$ cat src/rtl/btn_pkg.sv
// rtl/btn_pkg.sv - shared constants and helpers for the push-button pulse generator
package btn_pkg;

   // Edge selection codes for EDGE_MODE
   localparam int EDGE_RISE = 0;
   localparam int EDGE_FALL = 1;
   localparam int EDGE_BOTH = 2;

   // Default timing for a 200 Hz scan clock
   localparam int DEF_NCH        = 4;
   localparam int DEF_STABLE_CNT = 4;    // 20 ms debounce
   localparam int DEF_HOLD_CNT   = 100;  // 0.5 s before first repeat
   localparam int DEF_REPEAT_CNT = 20;   // 0.1 s between repeats

   // Number of bits needed to hold values 0 .. value-1
   function automatic int clog2(input int value);
      int r;
      r = 0;
      while ((1 << r) < value) r = r + 1;
      return r;
   endfunction

   function automatic int max2(input int a, input int b);
      return (a > b) ? a : b;
   endfunction

endpackage

$ cat src/rtl/btn_channel.sv
// rtl/btn_channel.sv - one button: synchroniser, debouncer, edge qualifier, auto-repeat
module btn_channel
   import btn_pkg::*;
#(
   parameter int STABLE_CNT = DEF_STABLE_CNT,
   parameter int EDGE_MODE  = EDGE_RISE,
   parameter int HOLD_CNT   = DEF_HOLD_CNT,
   parameter int REPEAT_CNT = DEF_REPEAT_CNT
) (
   input  logic clk_200h,
   input  logic rst,
   input  logic btn_in,
   input  logic repeat_en,
   output logic level,
   output logic pulse
);

   localparam int DB_W = clog2(STABLE_CNT + 1);
   localparam int RP_W = clog2(max2(HOLD_CNT, REPEAT_CNT) + 1);

   localparam logic [DB_W-1:0] DB_LAST   = DB_W'(STABLE_CNT - 1);
   localparam logic [RP_W-1:0] HOLD_LAST = RP_W'(HOLD_CNT - 1);
   localparam logic [RP_W-1:0] REP_LAST  = RP_W'(REPEAT_CNT - 1);

   logic            r_s1;
   logic            r_s2;
   logic            r_level;
   logic [DB_W-1:0] r_db_cnt;
   logic [RP_W-1:0] r_rp_cnt;
   logic            r_first;
   logic            r_pulse;

   logic w_differs;
   logic w_flip;
   logic w_rise;
   logic w_fall;
   logic w_edge_hit;
   logic w_rp_active;
   logic w_rp_fire;

   assign w_differs   = (r_s2 != r_level);
   assign w_flip      = w_differs && (r_db_cnt == DB_LAST);
   assign w_rise      = w_flip && r_s2;
   assign w_fall      = w_flip && !r_s2;
   assign w_rp_active = r_level && repeat_en;
   assign w_rp_fire   = w_rp_active &&
                        (r_first ? (r_rp_cnt == HOLD_LAST) : (r_rp_cnt == REP_LAST));

   // Pick which debounced transitions count as events
   always_comb begin
      w_edge_hit = 1'b0;
      case (EDGE_MODE)
         EDGE_FALL: w_edge_hit = w_fall;
         EDGE_BOTH: w_edge_hit = w_rise | w_fall;
         default:   w_edge_hit = w_rise;
      endcase
   end

   // Two-flop synchroniser for the asynchronous button level
   always_ff @(posedge clk_200h) begin
      if (rst) begin
         r_s1 <= 1'b0;
         r_s2 <= 1'b0;
      end else begin
         r_s1 <= btn_in;
         r_s2 <= r_s1;
      end
   end

   // Debounce: level follows s2 only after STABLE_CNT consecutive differing samples
   always_ff @(posedge clk_200h) begin
      if (rst) begin
         r_level  <= 1'b0;
         r_db_cnt <= '0;
      end else if (!w_differs) begin
         r_db_cnt <= '0;
      end else if (w_flip) begin
         r_level  <= r_s2;
         r_db_cnt <= '0;
      end else begin
         r_db_cnt <= r_db_cnt + 1'b1;
      end
   end

   // Auto-repeat timer: HOLD_CNT to the first repeat, then every REPEAT_CNT
   always_ff @(posedge clk_200h) begin
      if (rst) begin
         r_rp_cnt <= '0;
         r_first  <= 1'b1;
      end else if (!w_rp_active) begin
         r_rp_cnt <= '0;
         r_first  <= 1'b1;
      end else if (w_rp_fire) begin
         r_rp_cnt <= '0;
         r_first  <= 1'b0;
      end else begin
         r_rp_cnt <= r_rp_cnt + 1'b1;
      end
   end

   // Edge and repeat events merge into a single registered pulse
   always_ff @(posedge clk_200h) begin
      if (rst) r_pulse <= 1'b0;
      else     r_pulse <= w_edge_hit | w_rp_fire;
   end

   assign level = r_level;
   assign pulse = r_pulse;

endmodule

$ cat src/rtl/btn_pulse_gen.sv
// rtl/btn_pulse_gen.sv - multi-channel push-button pulse generator top
module btn_pulse_gen
   import btn_pkg::*;
#(
   parameter int NCH        = DEF_NCH,
   parameter int STABLE_CNT = DEF_STABLE_CNT,
   parameter int EDGE_MODE  = EDGE_RISE,
   parameter int HOLD_CNT   = DEF_HOLD_CNT,
   parameter int REPEAT_CNT = DEF_REPEAT_CNT
) (
   input  logic           clk_200h,
   input  logic           rst,
   input  logic [NCH-1:0] btn_in,
   input  logic           repeat_en,
   output logic [NCH-1:0] level,
   output logic [NCH-1:0] pulse,
   output logic           any_pulse
);

   logic r_any_pulse;

   for (genvar g = 0; g < NCH; g++) begin : g_ch
      btn_channel #(
         .STABLE_CNT (STABLE_CNT),
         .EDGE_MODE  (EDGE_MODE),
         .HOLD_CNT   (HOLD_CNT),
         .REPEAT_CNT (REPEAT_CNT)
      ) u_ch (
         .clk_200h  (clk_200h),
         .rst       (rst),
         .btn_in    (btn_in[g]),
         .repeat_en (repeat_en),
         .level     (level[g]),
         .pulse     (pulse[g])
      );
   end

   // Summary event flag, one cycle behind the per-channel pulses
   always_ff @(posedge clk_200h) begin
      if (rst) r_any_pulse <= 1'b0;
      else     r_any_pulse <= |pulse;
   end

   assign any_pulse = r_any_pulse;

endmodule

$ cat config.mk
export PLATFORM = ihp-sg13g2
export DESIGN_NAME = btn_pulse_gen
export DESIGN_NICKNAME = d
export VERILOG_FILES = /design/src/rtl/btn_pkg.sv /design/src/rtl/btn_channel.sv /design/src/rtl/btn_pulse_gen.sv
export SDC_FILE = /design/constraint.sdc
export NUM_CORES = 1
export LEC_CHECK = 0
export BUFFER_PORTS_ARGS = -buffer_cell sg13g2_buf_2
export CORE_UTILIZATION = 40
export DETAILED_ROUTE_END_ITERATION = 16
export GPL_TIMING_DRIVEN = 1
export MAX_ROUTING_LAYER = Metal4
export PLACE_DENSITY_LB_ADDON = 0.15
export SYNTH_ARGS = -nofsm -noshare
export SYNTH_HDL_FRONTEND = slang
export SYNTH_SLANG_ARGS = --single-unit
export TNS_END_PERCENT = 50
$ cat constraint.sdc
create_clock -name clk_200h -period 0.8 [get_ports clk_200h]
set_input_delay 0.12 -clock clk_200h [delete_from_list [all_inputs] [get_ports clk_200h]]
set_output_delay 0.12 -clock clk_200h [all_outputs]
set_load 0.02 [all_outputs]
==> qor.txt, run 1 <==
Clock edge transition at the registers on the reported setup and hold paths -> 0.03 ns
Data arrival time of the critical path -> 1.06 ns
Count of placed standard cells including taps -> 384
NumNets Final -> 428
Design Power -> 6.81 mW
Number of sinks driven by the clock tree -> 61
Largest net degree at the start of global routing -> 17
Routed length per instance -> 16.5 um
Crit path time final -> 0.847 ns
Status -> finished with violations
Floorplan die width -> 146 um
Global placement routability congestion -> 0.572
Die area -> 0.0213 mm2
Starting Density -> 0.421
Taps Inserted -> 0
Final worst path period share -> 1.06
Type of origin of the critical path -> flip-flop
Net switching power -> 981 uW
Buffer type at the clock tree root -> buf_4
Worst slew pin tran -> 0.190 ns
Number of library cell types mapped by synthesis -> 22
Diodes inserted -> 0
Via-per-instance ratio -> 4.73
Clock network fraction of total power -> 0.378
Synthesis Warnings -> 1
Synth-to-Final Area Change -> 35.3%
Pins over their fanout limit -> 1
Fraction of the core area covered by cells at the end of the flow -> 0.570
First drt pass iteration count -> 4
Final worst slack -> -0.0467 ns
Antenna violations before repair -> 0
Amount of wire on Metal3 after detailed routing -> 2880 um
Worst slack, placed -> -0.120 ns
Mean cell area of the mapped netlist -> 18.4 um2
Maximum clock insertion buffer count -> 2
Vias in the first global route -> 2101
Length of routed Metal4 wiring -> 76 um
Global-route wire length before repair -> 11800 um
Post-synth design cell area -> 0.00492 mm2
Half-perimeter wire length of the detailed placement result -> 5090 um
Setup repair after global routing missed its margin -> true
P_leak -> 345 nW
Peak supply drop -> 10.1 mV
Grt ovf -> 0
Part of the power in registers -> 0.606
Flip-flop and latch count after synthesis -> 61
1st-iter DRT viols -> 107
Top cell type by total area after synthesis -> dfrbpq_1
Total GRT Usage -> 0.0698
Top post-synthesis cells by area -> dfrbpq_1, xnor2_1, nor2_1
Final hold violations -> 0
Fraction of final layout cells with drive strength greater than 1 -> 0.171
Post-placement cell area -> 0.00582 mm2
Setup Crit Path Kind -> reg2reg
Maxcap violations -> 0
Highest clock rate -> 1180 MHz
Number of setup violations in the final report -> 18
Clock latency on the worst-skew pair -> 0.33 ns
Post-DRT Antenna Nets -> 0
Post-Route Skew -> 0.00418 ns
Critical path fanouts, max -> 3
Number of buffer cells added on primary ports -> 15
Count of H-tree levels built during CTS -> 4
Endpoint type of the worst setup path -> flip-flop
Combinational cell fraction of total power -> 0.016
Violations in the final reports -> max-fanout violations, negative setup slack
Ports placed on the boundary -> 16
Non-filler cells, final -> 433
Synthesized instance count -> 267
Minimum hold slack -> 0.0832 ns
Switch share -> 0.144
Number of buffers inserted during clock tree synthesis -> 17
Vias -> 2046
Tightest slew margin relative to the limit -> 0.924
Final WL -> 7150 um
Core outline area -> 0.0117 mm2
Sequential fraction of the synthesis area -> 0.607
Hold/Removal Path Class -> in2reg
Post-route DRC violation count -> 0
Final-report max-slew violation count -> 0
Die Span Y -> 146 um
Internal power contribution -> 5.83 mW
Sum of negative setup slack -> -0.481 ns
Fraction of post-synthesis cell area in the top cell type by area -> 0.607
Worst endpoint required time -> 1.01 ns
Final cell area excluding filler cells -> 0.00666 mm2
Number of rows created at floorplan -> 28
Pwr dens -> 1020 mW/mm2
TritonCTS clock tree -> done
Wire length on Metal2 -> 4200 um
## kinds of logic after synthesis
family	synth area share
buffers and inverters	0.0218
xor gates and xnor gates	0.0944
and+or+nand+nor	0.228
AOI/OAI and AO/OA	0.0472
DFF	0.607
other	0.00147
## cells in the mapped netlist, drive strengths merged
master and number:
nor3 14, xor2 7, and2 12, a21o 2, dfrbpq 61, nor2 44, nor2b 18, buf 11
nand2 26, tiehi 1, inv 5, o21ai 10, or2 4, a21oi 8, nand3b 4, a22oi 4
nor4 1, xnor2 25, nand4 10
## worst paths after layout
| check | start | end | slack (ns) | cells past startpoint |
|---|---|---|---|---|
| setup / recovery | g_ch[1].u_ch.r_rp_cnt[1]$_SDFF_PP0_ | g_ch[1].u_ch.r_rp_cnt[5]$_SDFF_PP0_ | -0.05 | 5 |
| hold / removal | rst | g_ch[2].u_ch.level$_SDFFE_PP0P_ | 0.08 | 3 |
| setup reg to reg | g_ch[1].u_ch.r_rp_cnt[1]$_SDFF_PP0_ | g_ch[1].u_ch.r_rp_cnt[5]$_SDFF_PP0_ | -0.05 | 5 |
| hold reg to reg | g_ch[0].u_ch.r_s1$_SDFF_PP0_ | g_ch[0].u_ch.r_s2$_SDFF_PP0_ | 0.26 | 1 |
## sequential cells by signal (all words and copies together), names as in the netlist
register,flops
g_ch.u_ch.r_rp_cnt,28
g_ch.u_ch.r_db_cnt,12
g_ch.u_ch.level,4
g_ch.u_ch.pulse,4
g_ch.u_ch.r_first,4
g_ch.u_ch.r_s1,4
g_ch.u_ch.r_s2,4
any_pulse,1
## what timing repair did
| item | in CTS | in global routing |
|---|---|---|
| endpoints found under the hold margin | 4 | 0 |
| hold buffers | 4 | 0 |
| pin swaps | 20 | 13 |
| setup buffers | 11 | 3 |
| gates resized for setup | 22 | 9 |
| endpoints found under the setup margin | 28 | 32 |
## cell usage in the layout, fill, tap and decap left out, drive strengths merged
master,Yosys,routed
buf,11,110
tiehi,1,61
dfrbpq,61,61
nor2,44,44
nand2,26,26
xnor2,25,25
nor2b,18,18
nor3,14,14
and2,12,12
nand4,10,10
o21ai,10,10
inv,5,8
a21oi,8,8
xor2,7,7
a22oi,4,4
nand3b,4,4
dlygate4sd3,0,4
or2,4,4
a21o,2,2
nor4,1,1
## per-layer routing
metal | vias up | GRT usage | part of all wire
Metal1 | 1182 | - | -
Metal5 | - | - | 0
Metal4 | 0 | 0 | 0.011
Metal2 | 846 | 0.134 | 0.59
Metal3 | 18 | 0.0742 | 0.40
## critical path: stages, from the launching register on
cell	delay [ns]
dfrbpq_1	0.19
nand4_1	0.18
buf_2	0.13
nor2_1	0.07
xnor2_1	0.10
nor2_1	0.05
## power by group through the flow
| stage | logic, mW | registers (mW) | clock network [mW] |
|---|---|---|---|
| final | 0.107 | 4.13 | 2.58 |
| after floorplan | 0.0601 | 4.17 | 0 |
| after global routing | 0.123 | 4.13 | 2.79 |
| after detailed placement | 0.0910 | 4.17 | 0 |
| after CTS | 0.103 | 4.13 | 2.64 |
| after global placement | 0.0901 | 4.17 | 0 |
## cell type report
type,count,area (um2)
timing repair buffer,86,820
sequential,61,3010
tie,61,443
fill,656,5030
clock buffer,28,472
inverter,5,27.2
multi-input combinational,189,1870
clock inverter,3,16.3
Power figures use the tool's default switching activity.
==> run 2: changes to the inputs <==
Settings changed: PLACE_DENSITY_LB_ADDON 0.15 to 0.2.
==> run 2 against run 1 <==
Effect of this change:
- the flow still finishes with violations (max-fanout violations, negative setup slack)
- sequential power about the same
- combinational power about the same
- critical path type is now reg2out
- global-route usage increased by 0.19 points
- final cell count increased by 3.7%
- via count decreased by 0.49%
- power increased by 0.36%
- critical path depth decreased by 2
- largest cell class unchanged
- non-clock buffer count increased by 15
- sequential share of layout area decreased by 1.0 points
- design area increased by 2.3%
==> qor.txt, run 2 (synthesis gave the netlist of run 1 again) <==
Synth-to-Final Area Change -> 38.3%
Total GRT Usage -> 0.0717 (+0.00189)
Vias -> 2036 (-0.49%)
Endpoint type of the worst setup path -> primary output
CP startpoint -> g_ch[3].u_ch.level$_SDFFE_PP0P_
Number of sinks driven by the clock tree -> 61 (unchanged)
Non-filler cells, final -> 449 (+3.7%)
Length of routed Metal4 wiring -> 41 um (-46%)
Combined area of the multi-input logic cells -> 0.00191 mm2 (+2.1%)
Starting Density -> 0.421 (unchanged)
Core outline area -> 0.0117 mm2 (unchanged)
Sum of negative setup slack -> -0.767 ns (-0.287 ns)
Half-perimeter wire length of the detailed placement result -> 5220 um (+2.6%)
Amount of wire on Metal3 after detailed routing -> 3060 um (+6.2%)
Final-report max-slew violation count -> 0 (unchanged)
P_leak -> 339 nW (-1.6%)
Final WL -> 7340 um (+2.6%)
Launch instance of the worst register-to-register path -> g_ch[3].u_ch.level$_SDFFE_PP0P_
Violations in the final reports -> max-fanout violations, negative setup slack
Fillcell total -> 632 (-3.7%)
Number of cells on the worst reg-to-reg path -> 5 (unchanged)
Number of setup violations in the final report -> 19 (+1)
Leading cell types in the layout, fill and taps excluded -> buf_1, tiehi, dfrbpq_1
Final cell area excluding filler cells -> 0.00681 mm2 (+2.3%)
Peak supply drop -> 7.18 mV (-29%)
Critical path fanouts, max -> 5 (+2)
Number of rows created at floorplan -> 28 (unchanged)
Die Span Y -> 146 um (unchanged)
Die area -> 0.0213 mm2 (unchanged)
Most common cell after layout, fill and taps aside -> buf_1
Antenna violations before repair -> 0 (unchanged)
Pwr dens -> 1000 mW/mm2 (-1.9%)
Highest clock rate -> 1140 MHz (-3.6%)
Destination of the critical timing path -> level[3]
Largest registers -> g_ch.u_ch.r_rp_cnt x28, g_ch.u_ch.r_db_cnt x12
Cell at the slowest stage of the critical path -> dfrbpq_2
Crit path time final -> 0.879 ns (+0.0318 ns)
Data arrival time of the critical path -> 0.76 ns (-0.30 ns)
Clock latency on the worst-skew pair -> 0.33 ns (about the same)
Ports placed on the boundary -> 16 (unchanged)
TritonCTS clock tree -> done
NumNets Final -> 443 (+3.5%)
Worst endpoint required time -> 0.68 ns (-0.33 ns)
Count of placed standard cells including taps -> 395 (+2.9%)
Worst slew pin tran -> 0.192 ns (+0.00283 ns)
Post-Route Skew -> 0.00485 ns (+0.000662 ns)
Crit path top cell by count -> buf_8
Diodes inserted -> 0 (unchanged)
Type of origin of the critical path -> flip-flop
Grt ovf -> 0 (unchanged)
Flip-flop count of the largest register after layout -> 28 (unchanged)
Register area -> 0.00301 mm2 (about the same)
First drt pass iteration count -> 4 (unchanged)
Critical path buffers and inverters -> 3 (+2)
Final worst slack -> -0.0785 ns (-0.0318 ns)
Via-per-instance ratio -> 4.53 (-4.0%)
Pins over their fanout limit -> 1 (unchanged)
Post-placement cell area -> 0.00591 mm2 (+1.5%)
Number of buffer cells added on primary ports -> 15 (unchanged)
1st-iter DRT viols -> 81 (-24%)
Largest net degree at the start of global routing -> 17 (unchanged)
Post-route DRC violation count -> 0 (unchanged)
Routed length per instance -> 16.3 um (-1.1%)
Post-DRT Antenna Nets -> 0 (unchanged)
Setup Crit Path Kind -> reg2out
Setup repair after global routing missed its margin -> true
Fraction of the core area covered by cells at the end of the flow -> 0.583 (+0.0130)
Number of buffers inserted during clock tree synthesis -> 17 (unchanged)
Global placement routability congestion -> 0.584 (+2.1%)
Vias in the first global route -> 2119 (+0.86%)
Final worst path period share -> 1.10 (+0.0397)
Final hold violations -> 0 (unchanged)
Status -> finished with violations
Floorplan die width -> 146 um (unchanged)
Most flops, register -> g_ch.u_ch.r_rp_cnt
Tightest slew margin relative to the limit -> 0.923 (-0.00113)
Worst flop-to-flop path endpoint -> g_ch[3].u_ch.r_first$_SDFFE_PP1P_
Maximum clock insertion buffer count -> 2 (unchanged)
Maximum cell stage delay along the critical path -> 0.19 ns (about the same)
Count of H-tree levels built during CTS -> 4 (unchanged)
Maxcap violations -> 0 (unchanged)
Wire length on Metal2 -> 4240 um (+0.98%)
Delay-heaviest family, CP -> buffers and inverters
Taps Inserted -> 0 (unchanged)
Buffer type at the clock tree root -> buf_4
Hold/Removal Path Class -> in2reg
Clock edge transition at the registers on the reported setup and hold paths -> 0.03 ns (about the same)
Total stage count of the critical path -> 3 (-2)
Global-route wire length before repair -> 12100 um (+2.7%)
Reg-to-reg slack, setup -> -0.07 ns (-0.02 ns)
Sequence of cells on the critical path -> buf_1 > buf_8 > buf_8
Fraction of final layout cells with drive strength greater than 1 -> 0.189 (+0.0184)
run 2: cell count changes in the layout (fill, tap and decap cells not counted), sizes merged:
cell / before / now
buf: 110 / 126
run 2: timing repair:
item	in CTS	in global routing
hold buffers	4	0
endpoints found under the hold margin	4	0
pin swaps	19	19
endpoints found under the setup margin	24	37
cloned	0	0
setup buffers	8	10
resized for setup	16	28
run 2: per-stage QoR:
step	hold slack (ns)	power [mW]	setup slack (ns)
finish	0.0641	6.84	-0.0785
global route	0.0708	7.07	-0.134
CTS	0.0720	6.89	-0.0494
detailed placement	0.251	4.26	-0.0992
global placement	0.249	4.26	-0.0651
floorplan	0.210	4.23	-0.0304
run 2: how the worst min path moves through the flow:
stage,cells after the start,start,slack [ns],to
3_5_place_dp,1,g_ch[3].u_ch.r_s1$_SDFF_PP0_,0.25,g_ch[3].u_ch.r_s2$_SDFF_PP0_
4_1_cts,3,rst,0.07,g_ch[0].u_ch.r_db_cnt[2]$_SDFF_PP0_
2_1_floorplan,1,btn_in[0],0.21,g_ch[0].u_ch.r_s1$_SDFF_PP0_
6_report,4,rst,0.06,g_ch[1].u_ch.r_rp_cnt[1]$_SDFF_PP0_
3_3_place_gp,1,g_ch[0].u_ch.r_s1$_SDFF_PP0_,0.25,g_ch[0].u_ch.r_s2$_SDFF_PP0_
5_1_grt,4,rst,0.07,g_ch[1].u_ch.r_rp_cnt[1]$_SDFF_PP0_
run 2: where the power goes:
group          internal [mW]  switching, mW  total (mW)
combinational         0.0407         0.0664       0.107
sequential              4.12        0.00867        4.13
clock                   1.68          0.916        2.60
run 2: final cells by class:
type	instances	share of cell area
flip-flops and latches	61	0.442
multi-input cells	189	0.280
tie cells	61	0.0650
clock inverters	3	0.00240
inverters	5	0.00400
clock buffers	29	0.0704
repair buffers	101	0.136
run 2: layer usage:
layer / part of all wire / GRT usage
Metal2: 0.58 / 0.130
Metal3: 0.42 / 0.0821
Metal4: 0.0056 / 0
Metal5: 0 / -
run 2: worst register-to-register path: cells and delay by family, from the launching register on:
kind            cells  stage delay (ns)
buf+inv             1             0.10
compound gates      1             0.11
simple gates        3             0.37
flops               1             0.19
==> run 3: changes to the inputs <==
Settings changed: CORE_UTILIZATION 40 to 53.
==> run 3 against run 2 <==
Effect of this change:
- the flow still finishes with violations (max-fanout violations, negative setup slack)
- power fell by 0.32%
- via count grew 1.0%
- sequential cell count unchanged
- non-clock buffer count shrank 23
- largest power group unchanged
- worst hold slack lost 0.022 ns
- critical path depth grew 2
- design area decreased by 2.3%
- final cell count down 5.1%
- fmax is 2.8% higher
- sequential share of layout area grew 1.1 points
- first-iteration DRC count grew 20%
==> qor.txt, run 3 (synthesis gave the netlist of run 1 again) <==
Status -> finished with violations
Violations in the final reports -> max-fanout violations, negative setup slack
Vias -> 2057 (+1.0%)
Flip-flop count of the largest register after layout -> 28 (unchanged)
Data arrival time of the critical path -> 1.07 ns (+0.31 ns)
Count of H-tree levels built during CTS -> 4 (unchanged)
Ports placed on the boundary -> 16 (unchanged)
Tightest slew margin relative to the limit -> 0.919 (-0.00455)
Diodes inserted -> 0 (unchanged)
Maximum clock insertion buffer count -> 2 (unchanged)
1st-iter DRT viols -> 97 (+20%)
Switch share -> 0.142 (-0.00283)
Sequence of cells on the critical path -> and2_2 > nand4_1 > o21ai_1 > buf_2 > nor2_1
Final-report max-slew violation count -> 0 (unchanged)
Combinational cell fraction of total power -> 0.016 (about the same)
Post-Route Skew -> 0.00421 ns (-0.000635 ns)
Floorplan die width -> 131 um (-10%)
Post-route DRC violation count -> 0 (unchanged)
Clock network fraction of total power -> 0.378 (-0.002)
Internal power contribution -> 5.85 mW (about the same)
P_leak -> 194 nW (-43%)
Part of the power in registers -> 0.606 (+0.002)
Number of sinks driven by the clock tree -> 61 (unchanged)
Highest clock rate -> 1170 MHz (+2.8%)
Endpoint type of the worst setup path -> flip-flop
Cell at the slowest stage of the critical path -> dfrbpq_1
Die area -> 0.0173 mm2 (-19%)
Maximum cell stage delay along the critical path -> 0.18 ns (about the same)
Destination of the critical timing path -> g_ch[3].u_ch.r_rp_cnt[4]$_SDFF_PP0_
Combined area of the multi-input logic cells -> 0.00187 mm2 (-2.0%)
Number of setup violations in the final report -> 15 (-4)
Via-per-instance ratio -> 4.83 (+6.5%)
Final hold violations -> 0 (unchanged)
Hold/Removal Path Class -> in2reg
Non-filler cells, final -> 426 (-5.1%)
Core outline area -> 0.00907 mm2 (-22%)
Clock edge transition at the registers on the reported setup and hold paths -> 0.03 ns (about the same)
Antenna violations before repair -> 0 (unchanged)
Leading cell types in the layout, fill and taps excluded -> tiehi, buf_1, dfrbpq_1
Routed length per instance -> 16.4 um (+0.31%)
Final worst slack -> -0.0543 ns (+0.0242 ns)
Number of buffer cells added on primary ports -> 15 (unchanged)
Worst endpoint required time -> 1.02 ns (+0.34 ns)
Vias in the first global route -> 2101 (-0.85%)
Half-perimeter wire length of the detailed placement result -> 4980 um (-4.8%)
Setup Crit Path Kind -> reg2reg
Fillcell total -> 397 (-37%)
Worst flop-to-flop path endpoint -> g_ch[3].u_ch.r_rp_cnt[4]$_SDFF_PP0_
Number of buffers inserted during clock tree synthesis -> 17 (unchanged)
Pwr dens -> 1020 mW/mm2 (+2.0%)
Launch instance of the worst register-to-register path -> g_ch[3].u_ch.r_rp_cnt[1]$_SDFF_PP0_
CP startpoint -> g_ch[3].u_ch.r_rp_cnt[1]$_SDFF_PP0_
Count of placed standard cells including taps -> 383 (-3.0%)
Design Power -> 6.82 mW (-0.32%)
Reg-to-reg slack, setup -> -0.05 ns (+0.02 ns)
First drt pass iteration count -> 4 (unchanged)
Pins over their fanout limit -> 1 (unchanged)
Final WL -> 6980 um (-4.8%)
Largest net degree at the start of global routing -> 17 (unchanged)
Worst slew pin tran -> 0.204 ns (+0.0114 ns)
NumNets Final -> 420 (-5.2%)
Setup repair after global routing missed its margin -> true
Taps Inserted -> 0 (unchanged)
Number of cells on the worst reg-to-reg path -> 5 (unchanged)
Fraction of final layout cells with drive strength greater than 1 -> 0.181 (-0.00856)
Maxcap violations -> 0 (unchanged)
Crit path time final -> 0.854 ns (-0.0242 ns)
Grt ovf -> 0 (unchanged)
Most common cell after layout, fill and taps aside -> tiehi
Type of origin of the critical path -> flip-flop
Clock latency on the worst-skew pair -> 0.33 ns (about the same)
Net switching power -> 969 uW (-2.3%)
Peak supply drop -> 11.5 mV (+61%)
Final worst path period share -> 1.07 (-0.0303)
Critical path fanouts, max -> 5 (unchanged)
Worst slack, placed -> -0.106 ns (-0.00641 ns)
Starting Density -> 0.542 (+0.121)
Buffer type at the clock tree root -> buf_4
Most flops, register -> g_ch.u_ch.r_rp_cnt
Synth-to-Final Area Change -> 35.2%
Largest registers -> g_ch.u_ch.r_rp_cnt x28, g_ch.u_ch.r_db_cnt x12
Total GRT Usage -> 0.0839 (+0.0122)
Number of rows created at floorplan -> 25 (-11%)
Post-DRT Antenna Nets -> 0 (unchanged)
Register area -> 0.00301 mm2 (+0.12%)
TritonCTS clock tree -> done
Global placement routability congestion -> 0.588 (+0.70%)
Global-route wire length before repair -> 11400 um (-5.8%)
Die Span Y -> 131 um (-10%)
## run 3: cell types whose count changed in the layout (fill, tap and decap cells not counted)
cell	previous run	this run
buf_16	0	1
dfrbpq_2	10	12
dfrbpq_1	51	49
buf_4	3	2
buf_8	22	23
buf_2	25	24
nor3_1	11	12
nor2_1	29	39
a21oi_1	7	6
nor2_2	15	5
nor3_2	3	2
buf_1	76	53
a21oi_2	1	2
## run 3: worst max-delay path: cells and delay by family, from the launching register on
kind                   cells  cell delay [ns]
buffers and inverters      1             0.13
AND/OR/NAND/NOR            3             0.30
flip-flops                 1             0.18
AO/OA/AOI/OAI              1             0.13
## run 3: layer usage
layer   GRT usage  part of all wire  vias to the layer above  wire, um
Metal1          -                 -                     1166         -
Metal2      0.160              0.59                      859      4110
Metal3     0.0897              0.40                       32      2800
Metal4          0             0.010                        0        72
Metal5          -                 0                        -         0
## run 3: cell type report
| type | count | share of cell area |
|---|---|---|
| repair buffers | 78 | 0.121 |
| clock buffers | 29 | 0.0720 |
| inverters | 5 | 0.00409 |
| multi-input cells | 189 | 0.281 |
| flip-flops and latches | 61 | 0.453 |
| tie cells | 61 | 0.0666 |
| clock inverters | 3 | 0.00245 |
## run 3: worst min path at each step
stage,end,slack (ns),start,depth (start not counted)
3_5_place_dp,g_ch[1].u_ch.r_s2$_SDFF_PP0_,0.25,g_ch[1].u_ch.r_s1$_SDFF_PP0_,1
5_1_grt,g_ch[3].u_ch.r_db_cnt[2]$_SDFF_PP0_,0.04,rst,3
3_3_place_gp,g_ch[0].u_ch.r_s2$_SDFF_PP0_,0.25,g_ch[0].u_ch.r_s1$_SDFF_PP0_,1
4_1_cts,g_ch[3].u_ch.r_db_cnt[2]$_SDFF_PP0_,0.04,rst,3
2_1_floorplan,g_ch[0].u_ch.r_s1$_SDFF_PP0_,0.21,btn_in[0],1
6_report,g_ch[3].u_ch.r_db_cnt[1]$_SDFF_PP0_,0.04,rst,3
## run 3: power by group through the flow
stage	clock, mW	sequential, mW	combinational, mW
after detailed placement	0	4.17	0.0890
after floorplan	0	4.17	0.0601
final	2.58	4.13	0.107
after global routing	2.77	4.13	0.122
after CTS	2.62	4.13	0.101
after global placement	0	4.17	0.0886
## run 3: stage by stage
| stage | hold WS (ns) | area [um2] | util | TNS, ns |
|---|---|---|---|---|
| floorplan | 0.210 | 5360 | - | -0.391 |
| global placement | 0.249 | 5820 | 0.641 | -1.22 |
| detailed placement | 0.248 | 5820 | 0.641 | -1.80 |
| CTS | 0.0382 | 6580 | 0.725 | -0.185 |
| global route | 0.0390 | 6650 | 0.733 | -2.19 |
| finish | 0.0417 | 6650 | 0.733 | -0.492 |
## run 3: repair_timing
action	CTS	global route
hold endpoints to repair	4	0
hold buffers	4	0
gates cloned	0	0
resized for setup	20	15
pin swaps	16	18
setup buffers	5	2
setup endpoints to repair	25	36
